[src/rtl/ddr_wr_buf_reader_pkg.sv]
// ddr_wr_buf_reader_pkg
// Shared definitions for the DDR write-buffer reader.
// - wr_state_e : burst FSM states (IDLE, STREAM, FLUSH)
// - FIFO_DEPTH : depth of the output skid FIFO
// - LEN_W      : AXI LEN field width
// - beats_f    : converts an AXI LEN encoding into a 9-bit beat count
package ddr_wr_buf_reader_pkg;

    typedef enum logic [1:0] {
        ST_IDLE   = 2'd0,
        ST_STREAM = 2'd1,
        ST_FLUSH  = 2'd2
    } wr_state_e;

    localparam int FIFO_DEPTH = 2;
    localparam int LEN_W      = 8;

    // AXI LEN is beats-1; widen by one bit so 256 beats are representable.
    function automatic logic [LEN_W:0] beats_f(input logic [LEN_W-1:0] len);
        return {1'b0, len} + 9'd1;
    endfunction

endpackage

[src/rtl/ddr_wr_buf_skid_fifo.sv]
// ddr_wr_buf_skid_fifo
// Two-entry register FIFO that absorbs the buffer read latency and W-channel
// back-pressure. The head entry does not move while a push lands in the
// other slot, which keeps WDATA stable during a stall.
// Ports:
//   CLK, RESET          clock, asynchronous active-high reset
//   PUSH, PUSH_DATA     write one entry (caller guarantees not full)
//   POP                 drop the head entry (caller guarantees not empty)
//   HEAD                current head entry
//   CNT                 occupancy 0..2
module ddr_wr_buf_skid_fifo
    import ddr_wr_buf_reader_pkg::*;
#(
    parameter int DWIDTH = 64
) (
    input  logic              CLK,
    input  logic              RESET,
    input  logic              PUSH,
    input  logic [DWIDTH-1:0] PUSH_DATA,
    input  logic              POP,
    output logic [DWIDTH-1:0] HEAD,
    output logic [1:0]        CNT
);

    logic [DWIDTH-1:0] mem_r [FIFO_DEPTH];
    logic              wr_ptr_r;
    logic              rd_ptr_r;
    logic [1:0]        cnt_r;

    // Storage, pointers and occupancy.
    always_ff @(posedge CLK or posedge RESET) begin
        if (RESET) begin
            for (int i = 0; i < FIFO_DEPTH; i++) begin
                mem_r[i] <= {DWIDTH{1'b0}};
            end
            wr_ptr_r <= 1'b0;
            rd_ptr_r <= 1'b0;
            cnt_r    <= 2'd0;
        end else begin
            if (PUSH) begin
                mem_r[wr_ptr_r] <= PUSH_DATA;
                wr_ptr_r        <= ~wr_ptr_r;
            end
            if (POP) begin
                rd_ptr_r <= ~rd_ptr_r;
            end
            case ({PUSH, POP})
                2'b10:   cnt_r <= cnt_r + 2'd1;
                2'b01:   cnt_r <= cnt_r - 2'd1;
                default: cnt_r <= cnt_r;
            endcase
        end
    end

    assign HEAD = mem_r[rd_ptr_r];
    assign CNT  = cnt_r;

endmodule

[src/rtl/ddr_wr_buf_reader.sv]
// ddr_wr_buf_reader
// Drains one write burst from the LSRAM write-data buffer and presents it as
// an AXI4 W channel. Reads are throttled so that data in flight plus data
// held never exceeds the 2-entry skid FIFO.
// Ports:
//   CLK, RESET                    clock, asynchronous active-high reset
//   START, START_ADDR, BURST_LEN  burst request (LEN = beats-1), sampled in IDLE
//   BUSY, DONE, ERR               status; ERR is sticky
//   RAM_R_ADDR, RAM_R_EN          buffer read port (1-cycle read latency)
//   RAM_R_DATA                    buffer read data
//   WDATA, WSTRB, WLAST, WVALID   AXI4 write-data channel
//   WREADY                        AXI4 ready
// Optional: define DDR_WR_BUF_RD_CHK_EN to build the protocol checks that
// drive ERR; otherwise ERR is tied low.
module ddr_wr_buf_reader
    import ddr_wr_buf_reader_pkg::*;
#(
    parameter int DWIDTH = 64,
    parameter int AWIDTH = 7
) (
    input  logic                CLK,
    input  logic                RESET,
    input  logic                START,
    input  logic [AWIDTH-1:0]   START_ADDR,
    input  logic [LEN_W-1:0]    BURST_LEN,
    output logic                BUSY,
    output logic                DONE,
    output logic                ERR,
    output logic [AWIDTH-1:0]   RAM_R_ADDR,
    output logic                RAM_R_EN,
    input  logic [DWIDTH-1:0]   RAM_R_DATA,
    output logic [DWIDTH-1:0]   WDATA,
    output logic [DWIDTH/8-1:0] WSTRB,
    output logic                WLAST,
    output logic                WVALID,
    input  logic                WREADY
);

    wr_state_e         state_r;
    logic [AWIDTH-1:0] addr_r;
    logic [LEN_W:0]    rd_left_r;
    logic [LEN_W:0]    wr_left_r;
    logic              rd_pend_r;
    logic              busy_r;
    logic              done_r;
    logic [1:0]        fifo_cnt_s;
    logic [DWIDTH-1:0] fifo_head_s;
    logic              wvalid_s;
    logic              pop_s;
    logic              rd_en_s;

    assign wvalid_s = (fifo_cnt_s != 2'd0);
    assign pop_s    = wvalid_s & WREADY;

    // Read issue: only when the read cannot overflow the FIFO once it lands,
    // counting the read already in flight and the pop happening now.
    always_comb begin
        rd_en_s = 1'b0;
        if ((state_r == ST_STREAM) && (rd_left_r != 9'd0) &&
            (({1'b0, fifo_cnt_s} + {2'b00, rd_pend_r}) < (3'd2 + {2'b00, pop_s}))) begin
            rd_en_s = 1'b1;
        end else begin
            rd_en_s = 1'b0;
        end
    end

    // Burst FSM with read/write beat counters and status outputs.
    always_ff @(posedge CLK or posedge RESET) begin
        if (RESET) begin
            state_r   <= ST_IDLE;
            addr_r    <= {AWIDTH{1'b0}};
            rd_left_r <= 9'd0;
            wr_left_r <= 9'd0;
            busy_r    <= 1'b0;
            done_r    <= 1'b0;
        end else begin
            done_r <= 1'b0;
            if (pop_s) begin
                wr_left_r <= wr_left_r - 9'd1;
            end
            case (state_r)
                ST_IDLE: begin
                    if (START) begin
                        state_r   <= ST_STREAM;
                        addr_r    <= START_ADDR;
                        rd_left_r <= beats_f(BURST_LEN);
                        wr_left_r <= beats_f(BURST_LEN);
                        busy_r    <= 1'b1;
                    end
                end
                ST_STREAM: begin
                    if (rd_en_s) begin
                        // Natural wrap at the top of the buffer.
                        addr_r    <= addr_r + {{(AWIDTH-1){1'b0}}, 1'b1};
                        rd_left_r <= rd_left_r - 9'd1;
                        if (rd_left_r == 9'd1) begin
                            state_r <= ST_FLUSH;
                        end
                    end
                end
                ST_FLUSH: begin
                    if (pop_s && (wr_left_r == 9'd1)) begin
                        state_r <= ST_IDLE;
                        busy_r  <= 1'b0;
                        done_r  <= 1'b1;
                    end
                end
                default: begin
                    state_r <= ST_IDLE;
                end
            endcase
        end
    end

    // Tracks the read in flight so its data is pushed the following cycle.
    always_ff @(posedge CLK or posedge RESET) begin
        if (RESET) begin
            rd_pend_r <= 1'b0;
        end else begin
            rd_pend_r <= rd_en_s;
        end
    end

    ddr_wr_buf_skid_fifo #(
        .DWIDTH (DWIDTH)
    ) u_fifo (
        .CLK       (CLK),
        .RESET     (RESET),
        .PUSH      (rd_pend_r),
        .PUSH_DATA (RAM_R_DATA),
        .POP       (pop_s),
        .HEAD      (fifo_head_s),
        .CNT       (fifo_cnt_s)
    );

`ifdef DDR_WR_BUF_RD_CHK_EN
    logic err_r;

    // Sticky protocol-error flag; only RESET clears it.
    always_ff @(posedge CLK or posedge RESET) begin
        if (RESET) begin
            err_r <= 1'b0;
        end else if ((START & busy_r) ||
                     ((state_r == ST_IDLE) && WREADY) ||
                     (rd_pend_r && (fifo_cnt_s == 2'd2))) begin
            err_r <= 1'b1;
        end else begin
            err_r <= err_r;
        end
    end

    assign ERR = err_r;
`else
    assign ERR = 1'b0;
`endif

    assign BUSY       = busy_r;
    assign DONE       = done_r;
    assign RAM_R_ADDR = addr_r;
    assign RAM_R_EN   = rd_en_s;
    assign WVALID     = wvalid_s;
    assign WDATA      = fifo_head_s;
    assign WLAST      = wvalid_s & (wr_left_r == 9'd1);
    assign WSTRB      = {(DWIDTH/8){1'b1}};

endmodule

[config.mk]
export PLATFORM = ihp-sg13g2
export DESIGN_NAME = ddr_wr_buf_reader
export DESIGN_NICKNAME = d
export VERILOG_FILES = /design/src/rtl/ddr_wr_buf_reader_pkg.sv /design/src/rtl/ddr_wr_buf_skid_fifo.sv /design/src/rtl/ddr_wr_buf_reader.sv
export SDC_FILE = /design/constraint.sdc
export NUM_CORES = 1
export LEC_CHECK = 0
export BUFFER_PORTS_ARGS = -buffer_cell sg13g2_buf_2
export CAP_MARGIN = 20
export CORE_UTILIZATION = 40
export DETAILED_ROUTE_END_ITERATION = 6
export PLACE_DENSITY = 0.72
export SLEW_MARGIN = 5
export SYNTH_ARGS = -nofsm -noshare
export SYNTH_HDL_FRONTEND = slang
export SYNTH_SLANG_ARGS = --single-unit
[constraint.sdc]
create_clock -name CLK -period 4.3 [get_ports CLK]
set_input_delay 0.86 -clock CLK [delete_from_list [all_inputs] [get_ports CLK]]
set_output_delay 0.86 -clock CLK [all_outputs]
set_load 0.1 [all_outputs]
==> impl_metrics.env, run 1 <==
export IMPL_fmax_mhz=391
export IMPL_stdcell_count=818
export IMPL_rsz0062_at_grt="no"
export IMPL_clock_latency_ns=0.37
export IMPL_initial_core_util=0.408
export IMPL_leakage_nw=1180
export IMPL_antenna_left=0
export IMPL_skew_ns=0.00824
export IMPL_holdBufCountCts=0
export IMPL_die_x_um=220
export IMPL_wl_um=25100
export IMPL_setup_tns_ns=0
export IMPL_ff2ff_setup_slack_ns=2.32
export IMPL_synth_distinct_cells=38
export IMPL_nets=901
export IMPL_numCtsBuffers=49
export IMPL_min_period_over_period=0.595
export IMPL_end_kind="output pin"
export IMPL_hold_end="u_fifo.wr_ptr_r"
export IMPL_maxCapViolations=0
export IMPL_cts_tree="built"
export IMPL_ys_warn_count=1
export IMPL_place_gp_congestion=0.553
export IMPL_ir_drop_mv=6.00
export IMPL_drtPass1Iterations=4
export IMPL_required_ns=3.44
export IMPL_p_switching_mw=3.21
export IMPL_p_comb_frac=0.426
export IMPL_grt_busiest_layer="Metal2"
export IMPL_dp_hpwl_um=19400
export IMPL_insertedDiodeCount=0
export IMPL_overflow=0
export IMPL_track_usage=0.0695
export IMPL_vias=4965
export IMPL_hold_class="reg -> reg"
export IMPL_clkPwrFrac=0.184
export IMPL_p_int_mw=5.41
export IMPL_routedWlPerCell_um=30.6
export IMPL_hold_depth=1
export IMPL_rows=48
export IMPL_yosysSeqAreaShare=0.582
export IMPL_syn_inst=581
export IMPL_metal2_usage=0.160
export IMPL_ioPinCount=168
export IMPL_yosysTopAreaCellShare=0.582
export IMPL_reg2reg_from="rd_pend_r"
export IMPL_cts_buffer_depth=3
export IMPL_stdcell_area_um2=16700
export IMPL_cts_setup_buffers=0
export IMPL_grt_max_degree=17
export IMPL_dieArea_um2=48200
export IMPL_initialDrtViolationCount=202
export IMPL_pwr_density_cell_nw_per_um2=516
export IMPL_synth_seq_cells=162
export IMPL_cp_arrival_ns=1.70
export IMPL_core_area_um2=33400
export IMPL_slew_viol_final=0
export IMPL_cts_resized=0
export IMPL_seqPwrFrac=0.390
export IMPL_drcViolationCount=0
export IMPL_p_total_mw=8.62
export IMPL_switching_share=0.372
export IMPL_antenna_found_initial=0
export IMPL_crit_fanout=4
export IMPL_cp_start_kind="input pin"
export IMPL_place_port_buffers=158
export IMPL_worst_slew_pin_slew_ns=0.473
export IMPL_grt_pass1_vias=5646
export IMPL_crit_type="in -> out"
export IMPL_cp_startpoint="WREADY"
export IMPL_yosys_top_cells_area="dfrbpq_1 58%, mux2_1 26%, buf_1 1.8%"
export IMPL_finalHoldViolations=0
export IMPL_placed_cell_area_um2=15200
export IMPL_place_inst=767
export IMPL_synth_area_um2=13600
export IMPL_cts_num_sinks=162
export IMPL_syn2layout_area_growth_pct=22.4
export IMPL_drive_gt1_frac=0.267
export IMPL_period_needed_ns=2.56
export IMPL_grt_pass1_wl_um=38900
export IMPL_drv_fanout=1
export IMPL_yosysTopAreaCell="dfrbpq_1"
export IMPL_taps=0
export IMPL_setup_viol=0
export IMPL_synth_ff_type="dfrbpq_1"
export IMPL_violations="fanout limit"
export IMPL_status="finished with violations"
export IMPL_die_height_um=220
export IMPL_r2r_end="u_fifo.mem_r[76]"
export IMPL_cts_root_buf="buf_8"
export IMPL_path_clk_slew_ns=0.02
export IMPL_use_metal4=0.000455
export IMPL_cts_max_level=5
export IMPL_metal3_usage=0.121
export IMPL_relSlewSlack=0.812
export IMPL_via_per_inst=6.07
export IMPL_worstHoldStart="u_fifo.wr_ptr_r"
export IMPL_rr_worst_depth=6
export IMPL_syn_avg_cell_area_um2=23.5
critical path, cell delays in order:
cell and delay, ns:
buf_2 0.08, inv_1 0.04, o21ai_1 0.11, nand4_1 0.32, inv_4 0.06, buf_2 0.22
power by group through the flow:
| stage | logic (mW) | clock network [mW] | registers (mW) |
|---|---|---|---|
| floorplan | 2.99 | 0 | 3.40 |
| global route | 3.85 | 1.67 | 3.43 |
| detailed placement | 3.69 | 0 | 3.38 |
| finish | 3.67 | 1.58 | 3.36 |
| CTS | 3.71 | 1.61 | 3.37 |
| global placement | 3.67 | 0 | 3.37 |
worst max-delay path by stage:
stage                          end  slack (ns)  cells past startpoint
after floorplan               BUSY        0.48                      1
after global placement    RAM_R_EN        1.78                      6
after detailed placement  RAM_R_EN        1.74                      6
after CTS                 RAM_R_EN        1.74                      6
after global routing      RAM_R_EN        1.68                      6
final                     RAM_R_EN        1.74                      6
metal layers:
layer   vias to the layer above  wire length, µm
Metal4                        2              149
Metal3                       28            12100
Metal2                     2281            12800
Metal1                     2654                -
Metal5                        -                9
cell usage after synthesis (2+ instances only):
cell type and instances:
buf_1 34, buf_4 4, o21ai_1 15, mux2_1 193, nand3_1 8, nand2_1 20
inv_1 8, a22oi_1 4, nor2_1 20, nor3_2 2, nand4_1 8, a21oi_1 14
nand2b_1 10, dfrbpq_1 162, xnor2_1 11, buf_8 4, nor4_1 4, and4_2 2
nor2b_2 2, nor3_1 12, and4_1 2, and2_1 4, and3_1 2, a21o_1 2
nor2b_1 9, xor2_1 4, a221oi_1 6, or2_1 5
per-stage QoR:
| stage | worst slack (ns) | hold WS, ns | utilization |
|---|---|---|---|
| final | 1.74 | 0.285 | 0.499 |
| after CTS | 1.74 | 0.289 | 0.499 |
| after detailed placement | 1.74 | 0.279 | 0.454 |
| after floorplan | 0.476 | 0.266 | - |
| after global routing | 1.68 | 0.299 | 0.499 |
| after global placement | 1.78 | 0.278 | 0.454 |
cell usage in the layout, fill, tap and decap left out, drive strengths merged, types with 10 or more instances in the layout:
cell and count:
buf 271, mux2 193, dfrbpq 162, nand2 21, nor2 20, o21ai 15
a21oi 15, nor3 14, xnor2 11, inv 11, nor2b 11, nand2b 10
final cells by class:
cell class | instances | area (µm²)
Tie cell | 9 | 65.3
Clock inverter | 2 | 10.9
Inverter | 9 | 54.4
Clock buffer | 49 | 1500
Multi-Input combinational cell | 365 | 5220
Sequential cell | 162 | 7940
Fill cell | 1808 | 16800
Timing Repair Buffer | 222 | 1900
flip-flops by register name (all words and copies together), names as in the netlist:
signal and count:
u_fifo.wr_ptr_r 1, RAM_R_ADDR 7, u_fifo.rd_ptr_r 1, wr_left_r 9, DONE 1, rd_left_r 9
u_fifo.mem_r 128, BUSY 1, rd_pend_r 1, state_r 2, u_fifo.CNT 2
cells by family after synthesis:
| group | after synthesis | share of synthesized area |
|---|---|---|
| xor+xnor | 15 | 0.0160 |
| other cells | 2 | 0.00106 |
| simple gates | 115 | 0.0784 |
| buf+inv | 52 | 0.0339 |
| mux | 193 | 0.257 |
| flops | 162 | 0.582 |
| compound gates | 42 | 0.0318 |
No activity file was read; power rests on OpenSTA's default activity.
==> run 2: changes to the inputs <==
--- a/config.mk
+++ b/config.mk
@@ -9,7 +9,7 @@
 export CAP_MARGIN = 20
 export CORE_UTILIZATION = 40
 export DETAILED_ROUTE_END_ITERATION = 6
-export PLACE_DENSITY = 0.72
+export PLACE_DENSITY = 0.75
 export SLEW_MARGIN = 5
 export SYNTH_ARGS = -nofsm -noshare
 export SYNTH_HDL_FRONTEND = slang
==> constraint.sdc (replaced) <==
create_clock -name CLK -period 2.2 [get_ports CLK]
set_input_delay 0.44 -clock CLK [delete_from_list [all_inputs] [get_ports CLK]]
set_output_delay 0.44 -clock CLK [all_outputs]
set_load 0.1 [all_outputs]
==> impl_metrics.env, run 2 (same netlist as run 1, synthesis figures left out) <==
export IMPL_status="finished with violations"
export IMPL_violations="fanout limit"
export IMPL_p_total_mw=17.0
export IMPL_placed_cell_area_um2=15400
export IMPL_multi_input_area_um2=5220
export IMPL_worst_slew_pin_slew_ns=0.543
export IMPL_maxCapViolations=0
export IMPL_crit_fanout=8
export IMPL_stdcell_count=833
export IMPL_relSlewSlack=0.784
export IMPL_pwr_density_cell_nw_per_um2=1010
export IMPL_nets=916
export IMPL_period_needed_ns=1.98
export IMPL_holdBufCountCts=0
export IMPL_grt_busiest_layer="Metal2"
export IMPL_wl_um=26000
export IMPL_routedWlPerCell_um=31.2
export IMPL_use_metal4=0
export IMPL_skew_ns=0.0235
export IMPL_end_kind="output pin"
export IMPL_initialDrtViolationCount=211
export IMPL_cts_root_buf="buf_8"
export IMPL_holdWs_ns=0.258
export IMPL_drcViolationCount=0
export IMPL_clock_latency_ns=0.38
export IMPL_switching_share=0.372
export IMPL_ioPinCount=168
export IMPL_p_comb_frac=0.429
export IMPL_path_depth=5
export IMPL_dieArea_um2=48200
export IMPL_grt_pass1_wl_um=39700
export IMPL_cpPeakStageDelay_ns=0.29
export IMPL_path_delay_family="buffers and inverters"
export IMPL_finalHoldViolations=0
export IMPL_track_usage=0.0716
export IMPL_place_inst=782
export IMPL_fmax_mhz=504
export IMPL_metal2_usage=0.171
export IMPL_die_x_um=220
export IMPL_post_place_ws_ns=0.415
export IMPL_top_register="u_fifo.mem_r"
export IMPL_grt_max_degree=17
export IMPL_initial_core_util=0.408
export IMPL_drive_gt1_frac=0.273
export IMPL_vias=5036
export IMPL_reg_top3="u_fifo.mem_r (128), rd_left_r (9), wr_left_r (9)"
export IMPL_crit_top_cell="buf_2"
export IMPL_stdcell_area_um2=16900
export IMPL_grt_pass1_vias=5585
export IMPL_worstPathBufferInverterCount=4
export IMPL_cp_arrival_ns=1.54
export IMPL_setup_viol=0
export IMPL_hold_class="in -> reg"
export IMPL_slew_viol_final=0
export IMPL_place_port_buffers=158
export IMPL_dp_hpwl_um=20100
export IMPL_required_ns=1.76
export IMPL_cts_tree="built"
export IMPL_seq_area_um2=7940
export IMPL_metal3_usage=0.120
export IMPL_ir_drop_mv=11.7
export IMPL_insertedDiodeCount=0
export IMPL_crit_chain="buf_8 > buf_2 > buf_2 > mux2_1 > buf_2"
export IMPL_cp_start_kind="register"
export IMPL_p_int_mw=10.7
export IMPL_antenna_left=0
export IMPL_largest_register_ff_count=128
export IMPL_cts_num_sinks=162
export IMPL_drtPass1Iterations=4
export IMPL_final_common_cell="mux2_1"
export IMPL_via_per_inst=6.05
export IMPL_syn2layout_area_growth_pct=23.9
export IMPL_taps=0
export IMPL_min_period_over_period=0.902
export IMPL_die_height_um=220
export IMPL_hold_depth=2
export IMPL_path_clk_slew_ns=0.02
export IMPL_most_common_layout_cells="193 x mux2_1, 163 x buf_2, 162 x dfrbpq_1"
export IMPL_overflow=0
export IMPL_rr_worst_depth=7
export IMPL_p_switching_mw=6.33
export IMPL_leakage_nw=1180
export IMPL_fillers=1781
export IMPL_cts_buffer_depth=3
export IMPL_cts_max_level=5
export IMPL_crit_type="reg -> out"
export IMPL_core_area_um2=33400
export IMPL_rows=48
export IMPL_setup_tns_ns=0
export IMPL_cp_slowest_cell="dfrbpq_1"
export IMPL_cts_resized=0
export IMPL_antenna_found_initial=0
export IMPL_clkPwrFrac=0.184
export IMPL_postLayoutCoreUtil=0.505
export IMPL_cts_setup_buffers=0
export IMPL_place_gp_congestion=0.536
export IMPL_rsz0062_at_grt="no"
export IMPL_postLayoutSetupSlackWorst_ns=0.216
export IMPL_numCtsBuffers=49
export IMPL_drv_fanout=1
export IMPL_seqPwrFrac=0.387
[run 2: cell count changes in the layout (fill, tap and decap cells not counted)]
cell and delta:
buf_1 +7, buf_2 +4, buf_8 +2, buf_16 +1
buf_4 +1, inv_1 -1, inv_2 +1
[run 2: power groups by stage]
| stage | logic (mW) | clock network, mW | registers, mW |
|---|---|---|---|
| detailed placement | 7.33 | 0 | 6.62 |
| finish | 7.30 | 3.13 | 6.58 |
| global placement | 7.27 | 0 | 6.58 |
| CTS | 7.36 | 3.17 | 6.60 |
| floorplan | 5.84 | 0 | 6.62 |
| global route | 7.66 | 3.31 | 6.71 |
[run 2: final cells by class]
class	instances	share of cell area
multi-input combinational	365	0.309
inverter	9	0.00333
clock inverter	2	0.000645
timing repair buffer	237	0.124
sequential	162	0.470
tie	9	0.00387
clock buffer	49	0.0891
[run 2: path summary, 6_finish.rpt]
kind	slack, ns	end	from
min in group asynchronous	0.51	u_fifo.mem_r[8]	RESET
min reg2reg	0.29	u_fifo.wr_ptr_r	u_fifo.wr_ptr_r
min	0.26	u_fifo.mem_r[77]	RAM_R_DATA[13]
max in group asynchronous	1.25	u_fifo.mem_r[95]	RESET
max	0.22	WDATA[52]	u_fifo.rd_ptr_r
max reg2reg	0.78	RAM_R_ADDR[1]	rd_pend_r
[run 2: routing by layer]
layer,vias to the layer above,routed length [µm]
Metal5,-,6
Metal4,2,138
Metal3,46,12200
Metal2,2300,13600
Metal1,2688,-
==> run 3: changes to the inputs <==
--- a/config.mk
+++ b/config.mk
@@ -9,7 +9,7 @@
 export CAP_MARGIN = 20
 export CORE_UTILIZATION = 40
 export DETAILED_ROUTE_END_ITERATION = 6
-export PLACE_DENSITY = 0.75
+export PLACE_DENSITY = 0.72
 export SLEW_MARGIN = 5
 export SYNTH_ARGS = -nofsm -noshare
 export SYNTH_HDL_FRONTEND = slang
==> constraint.sdc (replaced) <==
create_clock -name CLK -period 2.1 [get_ports CLK]
set_input_delay 0.42 -clock CLK [delete_from_list [all_inputs] [get_ports CLK]]
set_output_delay 0.42 -clock CLK [all_outputs]
set_load 0.1 [all_outputs]
==> impl_metrics.env, run 3 (same netlist as run 1, synthesis figures left out) <==
export IMPL_rsz0062_at_grt="no"
export IMPL_cts_buffer_depth=3
export IMPL_antenna_left=0
export IMPL_crit_type="reg -> out"
export IMPL_maxCapViolations=0
export IMPL_rows=48
export IMPL_status="finished with violations"
export IMPL_numCtsBuffers=49
export IMPL_cpPeakStageDelay_ns=0.33
export IMPL_grt_pass1_vias=5789
export IMPL_grt_max_degree=17
export IMPL_syn2layout_area_growth_pct=23.6
export IMPL_cp_slowest_cell="nand4_1"
export IMPL_setup_viol=0
export IMPL_postLayoutCoreUtil=0.504
export IMPL_required_ns=1.68
export IMPL_place_port_buffers=158
export IMPL_cp_start_kind="register"
export IMPL_nets=913
export IMPL_p_comb_frac=0.428
export IMPL_initialDrtViolationCount=178
export IMPL_seqPwrFrac=0.388
export IMPL_min_period_over_period=0.871
export IMPL_taps=0
export IMPL_placed_cell_area_um2=15300
export IMPL_violations="fanout limit"
export IMPL_overflow=0
export IMPL_place_gp_congestion=0.579
export IMPL_slew_viol_final=0
export IMPL_p_total_mw=17.8
export IMPL_most_common_layout_cells="193 x mux2_1, 166 x buf_2, 162 x dfrbpq_1"
export IMPL_skew_ns=0.0140
export IMPL_cts_setup_buffers=0
export IMPL_ioPinCount=168
export IMPL_cts_num_sinks=162
export IMPL_via_per_inst=6.14
export IMPL_insertedDiodeCount=0
export IMPL_cts_max_level=5
export IMPL_period_needed_ns=1.83
export IMPL_cts_tree="built"
export IMPL_clock_latency_ns=0.37
export IMPL_dp_hpwl_um=19400
export IMPL_track_usage=0.0705
export IMPL_grt_pass1_wl_um=39400
export IMPL_hold_class="in -> reg"
export IMPL_end_kind="output pin"
export IMPL_crit_chain="nor2b_2 > o21ai_1 > nand4_1 > inv_4 > buf_16"
export IMPL_fmax_mhz=547
export IMPL_fillers=1775
export IMPL_final_common_cell="mux2_1"
export IMPL_cts_root_buf="buf_8"
export IMPL_top_register="u_fifo.mem_r"
export IMPL_cp_arrival_ns=1.41
export IMPL_stdcell_area_um2=16800
export IMPL_worst_slew_pin_slew_ns=0.387
export IMPL_dr_wl_metal3_um=12800
export IMPL_finalHoldViolations=0
export IMPL_drtPass1Iterations=5
export IMPL_routedWlPerCell_um=30.5
export IMPL_wl_metal4_um=154
export IMPL_vias=5096
export IMPL_die_x_um=220
export IMPL_path_clk_slew_ns=0.03
export IMPL_reg_top3="u_fifo.mem_r (128), rd_left_r (9), wr_left_r (9)"
export IMPL_clkPwrFrac=0.184
export IMPL_core_area_um2=33400
export IMPL_drv_fanout=1
export IMPL_cts_resized=0
export IMPL_pwr_density_cell_nw_per_um2=1050
export IMPL_crit_fanout=6
export IMPL_p_int_mw=11.2
export IMPL_metal2_length_um=12400
export IMPL_drcViolationCount=0
export IMPL_relSlewSlack=0.846
export IMPL_p_switching_mw=6.60
export IMPL_setup_tns_ns=0
export IMPL_antenna_found_initial=0
export IMPL_initial_core_util=0.408
export IMPL_wl_um=25300
export IMPL_ir_drop_mv=15.6
export IMPL_holdBufCountCts=0
export IMPL_leakage_nw=1180
export IMPL_die_height_um=220
export IMPL_switching_share=0.371
export IMPL_dieArea_um2=48200
export IMPL_drive_gt1_frac=0.276
export IMPL_largest_register_ff_count=128
run 3: cell types whose count changed in the layout (fill, tap and decap cells not counted), sizes merged:
cell and change:
buf -3
run 3: power groups by stage:
stage               registers [mW]  clock network [mW]  logic, mW
finish                        6.88                3.27       7.61
floorplan                     6.93                   0       6.12
CTS                           6.90                3.31       7.68
detailed placement            6.91                   0       7.65
global placement              6.90                   0       7.60
global route                  7.02                3.46       7.98
run 3: critical path: cells and delay by family, from the launching register on:
family                 cells  cell delay [ns]
flip-flops                 1             0.24
AO/OA/AOI/OAI              1             0.12
buffers and inverters      2             0.22
AND/OR/NAND/NOR            2             0.45
run 3: routing by layer:
metal | part of all wire | track usage
Metal4 | 0.0061 | 0
Metal5 | 0 | 0
Metal3 | 0.50 | 0.126
Metal2 | 0.49 | 0.158
run 3: final timing paths:
| kind | startpoint | to | slack (ns) | depth (start not counted) |
|---|---|---|---|---|
| max | rd_pend_r | RAM_R_EN | 0.27 | 5 |
| min reg2reg | u_fifo.wr_ptr_r | u_fifo.wr_ptr_r | 0.29 | 1 |
| max reg2reg | rd_pend_r | RAM_R_ADDR[6] | 0.66 | 7 |
| max in group asynchronous | RESET | wr_left_r[8] | 1.14 | 5 |
| min | RAM_R_DATA[9] | u_fifo.mem_r[73] | 0.24 | 2 |
| min in group asynchronous | RESET | u_fifo.mem_r[63] | 0.34 | 2 |
run 3: cell type report:
| cell class | instances | area, µm² | share of cell area |
|---|---|---|---|
| Clock inverter | 2 | 10.9 | 0.000646 |
| Tie cell | 9 | 65.3 | 0.00388 |
| Multi-Input combinational cell | 365 | 5220 | 0.310 |
| Timing Repair Buffer | 234 | 2050 | 0.122 |
| Inverter | 9 | 56.2 | 0.00334 |
| Sequential cell | 162 | 7940 | 0.471 |
| Clock buffer | 49 | 1500 | 0.0893 |
run 3: metrics by stage:
step	setup WS [ns]	cells	hold WS (ns)
6_report	0.270	830	0.240
5_1_grt	0.172	830	0.180
4_1_cts	0.223	830	0.215
3_5_place_dp	0.452	779	0.284
3_3_place_gp	0.499	779	0.277
2_1_floorplan	0.0678	588	0.266
